**src/rtl/shot_pkg.sv**
```systemverilog
// Shared types for the shot pool: coordinates, flight direction, slot state.
package shot_pkg;

  // Signed working coordinate, COORD_W+1 bits for the default COORD_W of 11.
  typedef logic signed [11:0] coord_t;
  typedef coord_t [1:0] xy_t;

  typedef enum logic [1:0] {
    STRAIGHT = 2'd0,
    LEFT     = 2'd1,
    RIGHT    = 2'd2
  } dir_t;

  typedef enum logic {
    IDLE   = 1'b0,
    FLYING = 1'b1
  } slot_state_t;

  // {left,right}: 10 -> LEFT, 01 -> RIGHT, 00/11 -> STRAIGHT
  function automatic dir_t decode_dir(input logic left, input logic right);
    case ({left, right})
      2'b10:   return LEFT;
      2'b01:   return RIGHT;
      default: return STRAIGHT;
    endcase
  endfunction

endpackage

```
**src/rtl/shot_pool_ctrl_slot.sv**
```systemverilog
// One shot slot: IDLE/FLYING state, coordinates, direction and damage bit.
module shot_slot
  import shot_pkg::*;
#(
  parameter int COORD_W   = 11,
  parameter int SPEED_Y   = 4,
  parameter int SPEED_X   = 2,
  parameter int SCREEN_W  = 640,
  parameter int SHOT_SIZE = 16
) (
  input  logic                    clk,
  input  logic                    reset,
  input  logic                    load,
  input  logic [1:0][COORD_W-1:0] load_xy,
  input  dir_t                    load_dir,
  input  logic                    load_high_damage,
  input  logic                    tick,
  input  logic                    collision,
  output logic                    o_active,
  output logic [1:0][COORD_W-1:0] o_xy,
  output logic                    o_high_damage
);

  localparam logic signed [COORD_W:0] L_SPEED_X = (COORD_W+1)'(SPEED_X);
  localparam logic signed [COORD_W:0] L_SPEED_Y = (COORD_W+1)'(SPEED_Y);
  localparam logic signed [COORD_W:0] L_X_MAX   = (COORD_W+1)'(SCREEN_W - SHOT_SIZE);

  slot_state_t               r_state;
  slot_state_t               w_state_next;
  logic [1:0][COORD_W-1:0]   r_xy;
  dir_t                      r_dir;
  logic                      r_high_damage;
  logic signed [COORD_W:0]   w_cur_x;
  logic signed [COORD_W:0]   w_cur_y;
  logic signed [COORD_W:0]   w_new_x;
  logic signed [COORD_W:0]   w_new_y;
  logic                      w_out_of_bounds;
  logic                      w_move;

  // Candidate next position and screen-exit test, in signed arithmetic
  always_comb begin
    w_cur_x = $signed({1'b0, r_xy[0]});
    w_cur_y = $signed({1'b0, r_xy[1]});
    w_new_y = w_cur_y - L_SPEED_Y;
    case (r_dir)
      LEFT:    w_new_x = w_cur_x - L_SPEED_X;
      RIGHT:   w_new_x = w_cur_x + L_SPEED_X;
      default: w_new_x = w_cur_x;
    endcase
    w_out_of_bounds = w_new_y[COORD_W] | w_new_x[COORD_W] | (w_new_x > L_X_MAX);
  end

  // State register
  always_ff @(posedge clk) begin
    if (reset) r_state <= IDLE;
    else       r_state <= w_state_next;
  end

  // Next state: collision beats movement; leaving the screen retires the shot
  always_comb begin
    w_state_next = r_state;
    case (r_state)
      IDLE:   if (load) w_state_next = FLYING;
      FLYING: if (collision || (tick && w_out_of_bounds)) w_state_next = IDLE;
      default: w_state_next = IDLE;
    endcase
  end

  // Outputs and move enable decoded from the registered state
  always_comb begin
    o_active      = (r_state == FLYING);
    o_xy          = r_xy;
    o_high_damage = r_high_damage;
    w_move        = (r_state == FLYING) && tick && !collision && !w_out_of_bounds;
  end

  // Coordinate/direction/damage registers; retired slots keep their last values
  always_ff @(posedge clk) begin
    if (reset) begin
      r_xy          <= '0;
      r_dir         <= STRAIGHT;
      r_high_damage <= 1'b0;
    end else if (load && r_state == IDLE) begin
      r_xy          <= load_xy;
      r_dir         <= load_dir;
      r_high_damage <= load_high_damage;
    end else if (w_move) begin
      r_xy[0] <= w_new_x[COORD_W-1:0];
      r_xy[1] <= w_new_y[COORD_W-1:0];
    end
  end

endmodule

```
**src/rtl/shot_pool_ctrl.sv**
```systemverilog
// Shot pool: lowest-free allocation, fire cooldown, fire_ack and live count.
module shot_pool_ctrl
  import shot_pkg::*;
#(
  parameter int NUM_SHOTS       = 8,
  parameter int COORD_W         = 11,
  parameter int SPEED_Y         = 4,
  parameter int SPEED_X         = 2,
  parameter int COOLDOWN_FRAMES = 6,
  parameter int SPAWN_OFFSET_X  = 8,
  parameter int SCREEN_W        = 640,
  parameter int SHOT_SIZE       = 16
) (
  input  logic                                  clk,
  input  logic                                  reset,
  input  logic                                  startOfFrame,
  input  logic                                  fire_req,
  input  logic                                  left,
  input  logic                                  right,
  input  logic                                  high_damage,
  input  logic [1:0][COORD_W-1:0]               player_xy,
  input  logic [NUM_SHOTS-1:0]                  collision,
  output logic                                  fire_ack,
  output logic [NUM_SHOTS-1:0]                  shots_active,
  output logic [NUM_SHOTS-1:0][1:0][COORD_W-1:0] shots_xy,
  output logic [NUM_SHOTS-1:0]                  shots_high_damage,
  output logic [$clog2(NUM_SHOTS+1)-1:0]        active_count,
  output logic                                  pool_full
);

  localparam int CNT_W = $clog2(NUM_SHOTS + 1);
  localparam int CD_W  = (COOLDOWN_FRAMES > 0) ? $clog2(COOLDOWN_FRAMES + 1) : 1;
  localparam logic [CD_W-1:0] L_COOLDOWN = CD_W'(COOLDOWN_FRAMES);

  logic [CD_W-1:0]         r_cooldown;
  logic                    r_fire_ack;
  logic [NUM_SHOTS-1:0]    w_active;
  logic [NUM_SHOTS-1:0]    w_free_onehot;
  logic [NUM_SHOTS-1:0]    w_load;
  logic                    w_any_free;
  logic                    w_accept;
  logic [1:0][COORD_W-1:0] w_spawn_xy;
  dir_t                    w_spawn_dir;
  logic [CNT_W-1:0]        w_count;

  // Lowest-index idle slot from the registered mask, and the accept decision
  always_comb begin
    w_free_onehot = '0;
    w_any_free    = 1'b0;
    for (int unsigned i = 0; i < NUM_SHOTS; i++) begin
      if (!w_active[i] && !w_any_free) begin
        w_free_onehot[i] = 1'b1;
        w_any_free       = 1'b1;
      end
    end
    w_accept      = fire_req && !reset && (r_cooldown == '0) && w_any_free;
    w_load        = w_accept ? w_free_onehot : '0;
    w_spawn_xy[0] = player_xy[0] + COORD_W'(SPAWN_OFFSET_X);
    w_spawn_xy[1] = player_xy[1];
    w_spawn_dir   = decode_dir(left, right);
  end

  // Cooldown: reload on accept (wins over a coincident frame), else count frames down
  always_ff @(posedge clk) begin
    if (reset)                                  r_cooldown <= '0;
    else if (w_accept)                          r_cooldown <= L_COOLDOWN;
    else if (startOfFrame && r_cooldown != '0)  r_cooldown <= r_cooldown - CD_W'(1);
  end

  // One-cycle acknowledge aligned with the slot becoming live
  always_ff @(posedge clk) begin
    if (reset) r_fire_ack <= 1'b0;
    else       r_fire_ack <= w_accept;
  end

  for (genvar g = 0; g < NUM_SHOTS; g++) begin : g_slot
    shot_slot #(
      .COORD_W   (COORD_W),
      .SPEED_Y   (SPEED_Y),
      .SPEED_X   (SPEED_X),
      .SCREEN_W  (SCREEN_W),
      .SHOT_SIZE (SHOT_SIZE)
    ) u_slot (
      .clk              (clk),
      .reset            (reset),
      .load             (w_load[g]),
      .load_xy          (w_spawn_xy),
      .load_dir         (w_spawn_dir),
      .load_high_damage (high_damage),
      .tick             (startOfFrame),
      .collision        (collision[g]),
      .o_active         (w_active[g]),
      .o_xy             (shots_xy[g]),
      .o_high_damage    (shots_high_damage[g])
    );
  end

  // Popcount of live slots
  always_comb begin
    w_count = '0;
    for (int unsigned i = 0; i < NUM_SHOTS; i++) begin
      w_count = w_count + CNT_W'(w_active[i]);
    end
  end

  assign shots_active = w_active;
  assign fire_ack     = r_fire_ack;
  assign active_count = w_count;
  assign pool_full    = &w_active;

endmodule

```
**config.mk**
```make
export PLATFORM = ihp-sg13g2
export DESIGN_NAME = shot_pool_ctrl
export DESIGN_NICKNAME = d
export VERILOG_FILES = /design/src/rtl/shot_pkg.sv /design/src/rtl/shot_pool_ctrl_slot.sv /design/src/rtl/shot_pool_ctrl.sv
export SDC_FILE = /design/constraint.sdc
export NUM_CORES = 1
export LEC_CHECK = 0
export BUFFER_PORTS_ARGS = -buffer_cell sg13g2_buf_4
export CORE_MARGIN = 20
export CORE_UTILIZATION = 40
export DETAILED_ROUTE_END_ITERATION = 7
export GPL_ROUTABILITY_DRIVEN = 0
export PLACE_DENSITY_LB_ADDON = 0.1
export SYNTH_ARGS = -nofsm -noshare
export SYNTH_HDL_FRONTEND = slang
export SYNTH_SLANG_ARGS = --single-unit
```
**constraint.sdc**
```tcl
create_clock -name clk -period 2.2 [get_ports clk]
set_clock_uncertainty 0.1 [all_clocks]
set_input_delay 0.66 -clock clk [delete_from_list [all_inputs] [get_ports clk]]
set_output_delay 0.66 -clock clk [all_outputs]
set_load 0.03 [all_outputs]
```
==> results of run 1 <==
==> cell families (layout without fill, tap and decap cells) <==
logic type	after synthesis	after routing
other	1	212
AND/OR/NAND/NOR	970	970
buffers and inverters	426	663
flip-flops	212	212
AO/OA/AOI/OAI	451	451
multiplexers	14	14
XOR/XNOR	107	107
==> through the flow <==
stage | util (%) | std cells
final | 48.7 | 2629
after global routing | 48.7 | 2629
after CTS | 48.2 | 2612
after detailed placement | 46.0 | 2557
after global placement | 46.0 | 2557
after floorplan | - | 2392
==> synthesized netlist by cell type, types with 11 or more instances <==
library cell    n  area [µm²]
a21o_1         29         368
a21oi_1       193        1750
a221oi_1       45         653
a22oi_1        22         239
and2_1         28         254
and3_1         33         419
and4_1         17         247
buf_1         164        1190
buf_2          94         853
buf_4          59         856
buf_8          30         708
dfrbpq_1      212       10400
inv_1          75         408
mux2_1         14         254
nand2_1       212        1540
nand2b_1       46         417
nand3_1       132        1200
nand3b_1       36         457
nand4_1        82         893
nor2_1         88         639
nor2b_1        44         399
nor3_1         85         771
nor3_2         16         261
nor4_1         39         425
nor4_2         11         240
o21ai_1       160        1450
or2_1          35         318
or3_1          21         267
or4_1          38         552
xnor2_1        68         987
xor2_1         39         566
==> layout make-up <==
class                           instances  area [µm²]  area share, %
Clock buffer                           33        1390           3.87
Clock inverter                          1        10.9         0.0304
Inverter                               77         425           1.19
Multi-Input combinational cell       1542       15800           44.1
Sequential cell                       212       10400           29.0
Tie cell                              212        1540           4.30
Timing Repair Buffer                  552        6270           17.5
==> final timing paths <==
path	depth (start not counted)	slack (ps)	end
setup / recovery	12	-140	active_count[2]
hold / removal	2	210	g_slot[6].u_slot.o_xy[11]
setup reg to reg	20	50	g_slot[6].u_slot.o_xy[7]
hold reg to reg	2	210	g_slot[6].u_slot.o_xy[11]
==> power by group <==
part	total (mW)	internal [mW]	switching, mW
combinational	0.915	0.329	0.585
sequential	5.43	5.34	0.0899
clock	3.23	2.01	1.22
total	9.58	7.68	1.89
==> critical path, stage by stage, from the launching register on <==
cell and delay, ps:
dfrbpq_2 200, buf_1 80, nand2_2 80, inv_2 50
a22oi_1 70, o21ai_1 180, buf_1 120, buf_1 70
buf_1 70, buf_1 70, a21oi_1 40, a21oi_2 110
buf_8 110
==> routing by layer <==
| layer | global-route usage (%) | vias to the layer above | routed length (µm) |
|---|---|---|---|
| Metal1 | - | 8378 | - |
| Metal2 | 24.6 | 7697 | 40700 |
| Metal3 | 18.4 | 459 | 40100 |
| Metal4 | 0.0818 | 6 | 2720 |
| Metal5 | 0 | - | 33 |
==> layout by cell type, fill, tap and decap left out, types with 22 or more instances in the layout <==
master and count:
nor4_1 37, nand3_1 132, a22oi_1 22, buf_1 235, and2_1 28, a21o_1 29
a21oi_1 188, a221oi_1 45, and3_1 33, buf_4 254, or2_1 33, xnor2_1 68
nor2_1 84, nor3_1 80, buf_16 28, nand2b_1 45, nand2_1 209, or4_1 38
nand3b_1 36, buf_8 26, xor2_1 39, nand4_1 82, dfrbpq_1 209, nor2b_1 42
o21ai_1 160, inv_1 74, tiehi 212, buf_2 42
==> flip-flops by register name, indices dropped and copies added (netlist names) <==
register                     flops
g_slot.u_slot.r_dir             16
r_cooldown                       3
g_slot.u_slot.o_xy             176
g_slot.u_slot.o_active           8
g_slot.u_slot.o_high_damage      8
fire_ack                         1
==> repair_timing <==
action	CTS	global route
setup endpoints to repair	4	88
hold endpoints to repair	0	0
resized for setup	20	47
setup buffers	22	17
hold buffers	0	0
pin swaps	10	21
==> flow_summary.json, run 1 <==
{
  "status": "complete, but fails checks",
  "failed_checks": "negative setup slack",
  "hold_start": "g_slot[6].u_slot.o_xy[11]",
  "post-dp-hpwl_um": 66100,
  "synth_mux_area_share_pct": 0.842,
  "postPlaceCellArea_um2": 33800,
  "drv_cap": 0,
  "maxSlewHeadroom_pct": 79.9,
  "worst_slack_ps": -136,
  "cts_tree": "built",
  "synth.avg_cell_area_um2": 13.8,
  "fin_area_um2": 35800,
  "hold_ws_ps": 207,
  "antenna_found_initial": 0,
  "layout_min_cycle_time_ps": 2340,
  "maxSlewViolCount": 0,
  "leakagePower_nw": 2530,
  "area_growth_pct": 18.7,
  "netlist_area_um2": 30200,
  "yosys_warnings": 1,
  "critPathKind": "flip-flop to primary output",
  "tap_cells": 0,
  "fill_cells": 4519,
  "grt_setup_unrepaired": "true",
  "routed-via-count": 16540,
  "max_freq_ghz": 0.428,
  "cts.clk_slew.worst_paths_ps": 30,
  "setup_tns_ps": -262,
  "core_area_um2": 73600,
  "worstPathArrival_ps": 1580,
  "route.detailed.drc": 0,
  "initial_core_util_pct": 41.0,
  "cp-end-kind": "primary output",
  "synthCells": 2181,
  "ant_nets": 0,
  "synth_xor_area_share_pct": 5.15,
  "vias_per_cell": 6.29,
  "required_ps": 1440,
  "min_path_type": "flip-flop to flip-flop",
  "synth_comb_area_leader": "simple AND/OR/NAND/NOR gates",
  "grt_pass1_vias": 15967,
  "clockBufferDepth": 3,
  "final_nets": 2666,
  "drt-total-wl_um": 83600,
  "setup_viol": 2,
  "ir_drop_mv": 7.47,
  "numCtsBuffers": 32,
  "dieArea_um2": 99000,
  "grt.overflow.total": 0,
  "worst_pin_slew_ps": 504,
  "power_density_nw_per_um2": 267,
  "io_buffers": 234,
  "drive_gt1_share_pct": 15.9,
  "rows": 71,
  "power_mw": 9.58,
  "post_drt_wl_per_cell_um": 31.8,
  "drt_iter0_drc": 973,
  "fin_crit_sh_pct": 106,
  "clk_latency_ps": 320,
  "grtUsageTotal_pct": 10.6,
  "startpoint": "g_slot[5].u_slot.o_active",
  "synth-simple-area-share_pct": 31.1,
  "drv_fanout": 0,
  "seq_area_frac_synth_pct": 34.4,
  "crit_fanout": 5,
  "critPathLaunchType": "flip-flop",
  "synth_ff_type": "dfrbpq_1",
  "ys_ff_latch": 212,
  "cts.sinks": 212,
  "die_h_um": 315,
  "ys_types": 38,
  "drtPass1Iterations": 7,
  "ios": 235,
  "synth_compound_area_share_pct": 14.9,
  "clockRootBuffer": "buf_8",
  "antenna_cells": 0,
  "h-tree-depth": 2,
  "hold_viol": 0,
  "r2r_start": "g_slot[3].u_slot.o_active",
  "grt_pass1_wl_um": 121000,
  "grt_max_degree": 9,
  "pre_cts_ws_ps": -31.2,
  "die_x_um": 315
}
(Power assumes the default switching activity.)
==> inputs of run 2 (changes only) <==
==> constraint.sdc (replaced) <==
create_clock -name clk -period 2.2 [get_ports clk]
set_clock_uncertainty 0.1 [all_clocks]
set_input_delay 0.11 -clock clk [delete_from_list [all_inputs] [get_ports clk]]
set_output_delay 0.11 -clock clk [all_outputs]
set_load 0.03 [all_outputs]
==> run 2 against run 1 <==
  * The run now ends clean
  * Routed wire length down 1.7%
  * Critical path depth decreased by 3
  * Final area decreased by 2.2%
  * Setup slack improved by 280 ps
  * Critical endpoint is now g_slot[6].u_slot.o_xy[1]
  * Highest routed layer unchanged
==> flow_summary.json, run 2 (synthesis gave the netlist of run 1 again) <==
{
  "worst_slack_ps": 144,
  "cp-end-kind": "flip-flop",
  "drtPass1Iterations": 5,
  "core_area_um2": 73600,
  "antenna_found_initial": 0,
  "hold_viol": 0,
  "largest_register_ff_count": 176,
  "fin_crit_sh_pct": 93.5,
  "post-dp-hpwl_um": 64700,
  "critPathSlowestCell": "nor3_1",
  "routed-via-count": 16374,
  "tap_cells": 0,
  "drv_cap": 0,
  "h-tree-depth": 2,
  "power_density_nw_per_um2": 274,
  "numCtsBuffers": 32,
  "cts.sinks": 212,
  "route.detailed.drc": 0,
  "layout_common_cells": "240 x buf_4, 212 x nand2_1, 212 x dfrbpq_1, 212 x tiehi, 193 x a21oi_1",
  "worstPathArrival_ps": 2140,
  "rows": 71,
  "r2r_start": "g_slot[6].u_slot.o_xy[16]",
  "post_drt_wl_per_cell_um": 32.0,
  "setup_viol": 0,
  "final_common_cell": "buf_4",
  "cts_tree": "built",
  "cpPeakStageDelay_ps": 300,
  "antenna_cells": 0,
  "min_path_type": "primary input to flip-flop",
  "final_nets": 2604,
  "path_buf_inv": 1,
  "die_x_um": 315,
  "leakagePower_nw": 2580,
  "crit_fanout": 8,
  "grt_pass1_wl_um": 120000,
  "r2r-end": "g_slot[6].u_slot.o_xy[1]",
  "max_freq_ghz": 0.486,
  "drt-total-wl_um": 82100,
  "pre_cts_ws_ps": 167,
  "placed_cells": 2502,
  "grt_setup_unrepaired": "false",
  "status": "finished, final reports clean",
  "maxSlewViolCount": 0,
  "grt_pass1_vias": 15935,
  "initial_core_util_pct": 41.0,
  "stdcell_count": 2567,
  "clockBufferDepth": 3,
  "hold-path-endpoint": "g_slot[1].u_slot.o_active",
  "layout_min_cycle_time_ps": 2060,
  "critPathLaunchType": "flip-flop",
  "maxSlewHeadroom_pct": 63.1,
  "ios": 235,
  "holdPathStages": 5,
  "die_h_um": 315,
  "drv_fanout": 0,
  "io_buffers": 234,
  "final_util_pct": 47.6,
  "ant_nets": 0,
  "clockRootBuffer": "buf_8",
  "grtUsageTotal_pct": 10.5,
  "path_cells": "or4_1 > nor3_1 > nand3b_1 > o21ai_1 > or2_1 > a21o_1 > buf_2 > nand4_1 > nand4_1",
  "cts.clk_slew.worst_paths_ps": 30,
  "drive_gt1_share_pct": 13.5,
  "dieArea_um2": 99000,
  "area_growth_pct": 16.1,
  "hold_start": "collision[1]",
  "required_ps": 2280,
  "setup_tns_ps": 0,
  "worst_pin_slew_ps": 924,
  "clk_latency_ps": 320,
  "power_mw": 9.59,
  "grt_max_degree": 9,
  "vias_per_cell": 6.38,
  "r2r_cells": 9,
  "reg2reg_slack_ps": 140,
  "drt_iter0_drc": 1001,
  "grt.overflow.total": 0,
  "crit_family": "simple AND/OR/NAND/NOR gates",
  "crit_top_cell": "nand4_1",
  "ir_drop_mv": 8.93,
  "critPathKind": "flip-flop to flip-flop"
}
run 2: changes by cell type in the layout (fill, tap and decap cells not counted), moves of 4 or more:
cell | before | now
buf_1 | 235 | 192
dlygate4sd3_1 | 0 | 26
buf_8 | 26 | 7
buf_4 | 254 | 240
buf_2 | 42 | 30
a21oi_1 | 188 | 193
a21oi_2 | 7 | 2
nor3_1 | 80 | 85
nor3_2 | 21 | 16
nor2_1 | 84 | 88
nor2_2 | 7 | 3
run 2: cell type report:
cell class	instances	area (µm²)
multi-input combinational	1542	15700
sequential	212	10400
timing repair buffer	490	5620
inverter	77	423
clock buffer	33	1390
fill	4456	38500
tie	212	1540
clock inverter	1	10.9
run 2: tightest hold or removal path: stages:
cell,delay [ps]
buf_4,60
nor2b_1,70
nand2_1,50
a21oi_1,30
or2_1,90
run 2: routing by layer:
| metal | up-vias | GRT usage, % | wire (µm) |
|---|---|---|---|
| Metal3 | 457 | 18.3 | 39700 |
| Metal4 | 2 | 0.190 | 2980 |
| Metal2 | 7684 | 24.2 | 39500 |
| Metal5 | - | 0 | 6 |
| Metal1 | 8231 | - | - |
run 2: worst max path at each step:
stage / endpoint / cells past startpoint / from / slack, ps
after detailed placement: g_slot[3].u_slot.o_xy[21] / 9 / g_slot[3].u_slot.o_xy[3] / 170
after floorplan: g_slot[6].u_slot.o_xy[6] / 14 / g_slot[6].u_slot.o_xy[3] / 270
after global routing: active_count[1] / 9 / g_slot[6].u_slot.o_active / 0.2
after global placement: g_slot[3].u_slot.o_xy[21] / 9 / g_slot[3].u_slot.o_xy[3] / 140
after CTS: active_count[1] / 10 / g_slot[3].u_slot.o_active / 50
final: g_slot[6].u_slot.o_xy[1] / 9 / g_slot[6].u_slot.o_xy[16] / 140
run 2: power breakdown:
group	switching, mW	internal [mW]
Combinational	0.569	0.324
Sequential	0.0976	5.34
Clock	1.25	2.01
Total	1.91	7.67
run 2: what timing repair did:
item                                   CTS  global route
setup buffers                            0             5
resized for setup                        0             3
hold buffers                            26             0
setup endpoints to repair                0            12
endpoints found under the hold margin   88             0
run 2: per-stage QoR:
step,instance area (µm²),hold WS (ps)
4_1_cts,35000,10.7
5_1_grt,35000,30.0
3_3_place_gp,33200,195
2_1_floorplan,31700,127
6_report,35000,33.5
3_5_place_dp,33200,191
==> inputs of run 3 (changes only) <==
CORE_UTILIZATION = 45   (was 40)
==> run 3 against run 2 <==
  * Final area fell by 0.13%
  * Global-route usage rose by 0.94 points
  * Total power fell by 0.36%
  * Hold slack improved by 2.9 ps
  * Sequential power barely moved
  * Combinational power barely moved
  * Sequential cell count did not move
  * Critical path type unchanged
  * Maximum frequency fell by 0.26%
==> flow_summary.json, run 3 (synthesis gave the netlist of run 1 again) <==
{
  "status": "finished, final reports clean",
  "required_ps": 2280,
  "io_buffers": 234,
  "grt_pass1_vias": 15843,
  "dieArea_um2": 89400,
  "max_freq_ghz": 0.485,
  "numCtsBuffers": 32,
  "grt.overflow.total": 0,
  "area_growth_pct": 15.9,
  "core_area_um2": 65500,
  "clockRootBuffer": "buf_8",
  "rows": 67,
  "p_seq_share_pct": 56.9,
  "routed-via-count": 16463,
  "critPathSlowestCell": "and3_2",
  "p_switching_mw": 1.88,
  "worst_slack_ps": 139,
  "crit_family": "simple AND/OR/NAND/NOR gates",
  "ant_nets": 0,
  "grt_max_degree": 9,
  "cts.clk_slew.worst_paths_ps": 30,
  "p_comb_share_pct": 9.3,
  "final_util_pct": 53.4,
  "final_nets": 2604,
  "largest_register_ff_count": 176,
  "cts.sinks": 212,
  "crit_fanout": 8,
  "h-tree-depth": 2,
  "min_path_type": "primary input to flip-flop",
  "grt_pass1_wl_um": 119000,
  "ir_drop_mv": 9.63,
  "leakagePower_nw": 2090,
  "cp-end-kind": "flip-flop",
  "die_x_um": 299,
  "drv_cap": 0,
  "path_cells": "nand3b_1 > nor4_2 > nand3_1 > and3_1 > o21ai_1 > and3_2 > buf_1 > a221oi_1 > nor3_2",
  "antenna_cells": 0,
  "tap_cells": 0,
  "power_mw": 9.56,
  "placed_cells": 2504,
  "drt-total-wl_um": 80200,
  "maxSlewViolCount": 0,
  "grtUsageTotal_pct": 11.5,
  "critPathLaunchType": "flip-flop",
  "initial_core_util_pct": 46.1,
  "drt_iter0_drc": 1155,
  "final_common_cell": "buf_4",
  "clockBufferDepth": 3,
  "layout_min_cycle_time_ps": 2060,
  "stdcell_count": 2567,
  "critPathKind": "flip-flop to flip-flop",
  "drtPass1Iterations": 5,
  "maxSlewHeadroom_pct": 71.6,
  "drv_fanout": 0,
  "swShare_pct": 19.7,
  "cpPeakStageDelay_ps": 290,
  "cts_tree": "built",
  "layout_common_cells": "237 x buf_4, 212 x dfrbpq_1, 212 x tiehi, 211 x nand2_1, 211 x buf_1",
  "antenna_found_initial": 0,
  "post_drt_wl_per_cell_um": 31.2,
  "fin_crit_sh_pct": 93.7,
  "post-dp-hpwl_um": 63000,
  "power_density_nw_per_um2": 273,
  "drive_gt1_share_pct": 12.8,
  "p_int_mw": 7.67,
  "die_h_um": 299,
  "clk_latency_ps": 320,
  "setup_viol": 0,
  "route.detailed.drc": 0,
  "worst_pin_slew_ps": 712,
  "path_buf_inv": 1,
  "ios": 235,
  "pwr-share-clk_pct": 33.8,
  "vias_per_cell": 6.41,
  "worstPathArrival_ps": 2150,
  "hold_viol": 0,
  "pre_cts_ws_ps": 139
}
## run 3: changes by cell type in the layout (fill, tap and decap cells not counted), sizes merged
cell	delta
buf	+1
dlygate4sd3	-1
## run 3: tightest hold or removal path: cells and delay by family
| kind | cells | cell delay, ps |
|---|---|---|
| AOI/OAI and AO/OA | 1 | 60 |
| buffers and inverters | 1 | 80 |
| and+or+nand+nor | 2 | 150 |
## run 3: what timing repair did
| item | 4_1_cts | 5_1_grt |
|---|---|---|
| hold buffers | 25 | 0 |
| setup buffers | 0 | 4 |
| setup endpoints to repair | 0 | 10 |
| hold endpoints to repair | 85 | 0 |
| resized for setup | 0 | 4 |
## run 3: routing by layer
| layer | share of wire (%) | global-route usage (%) | wire [µm] | vias up |
|---|---|---|---|---|
| Metal5 | 0.0012 | 0 | 1 | - |
| Metal3 | 47 | 19.1 | 37700 | 551 |
| Metal1 | - | - | - | 8239 |
| Metal4 | 4.1 | 0.269 | 3280 | 2 |
| Metal2 | 49 | 27.3 | 39100 | 7671 |
## run 3: worst paths after layout
check | to | slack, ps | start | cells after the start
max | g_slot[2].u_slot.o_xy[15] | 140 | g_slot[2].u_slot.o_xy[2] | 9
min | g_slot[6].u_slot.o_xy[3] | 40 | player_xy[3] | 4
max reg2reg | g_slot[2].u_slot.o_xy[15] | 140 | g_slot[2].u_slot.o_xy[2] | 9
min reg2reg | g_slot[4].u_slot.o_xy[11] | 190 | g_slot[4].u_slot.o_xy[11] | 2
## run 3: power groups by stage
stage	sequential, mW	combinational, mW	clock, mW
5_1_grt	5.44	0.975	3.39
3_5_place_dp	5.48	0.858	0
3_3_place_gp	5.48	0.850	0
2_1_floorplan	5.49	0.550	0
6_report	5.43	0.891	3.23
4_1_cts	5.43	0.889	3.25
## run 3: per-stage QoR
stage	hold slack (ps)	area [µm²]	TNS (ps)
floorplan	127	31700	0
global placement	185	33100	0
detailed placement	189	33100	0
CTS	2.61	34900	0
global route	10.0	35000	-3.74
finish	36.4	35000	0
## run 3: layout make-up
cell class                      count  area, µm²
Clock buffer                       33       1390
Clock inverter                      1       10.9
Fill cell                        3840      30500
Inverter                           77        423
Multi-Input combinational cell   1542      15700
Sequential cell                   212      10400
Tie cell                          212       1540
Timing Repair Buffer              490       5560
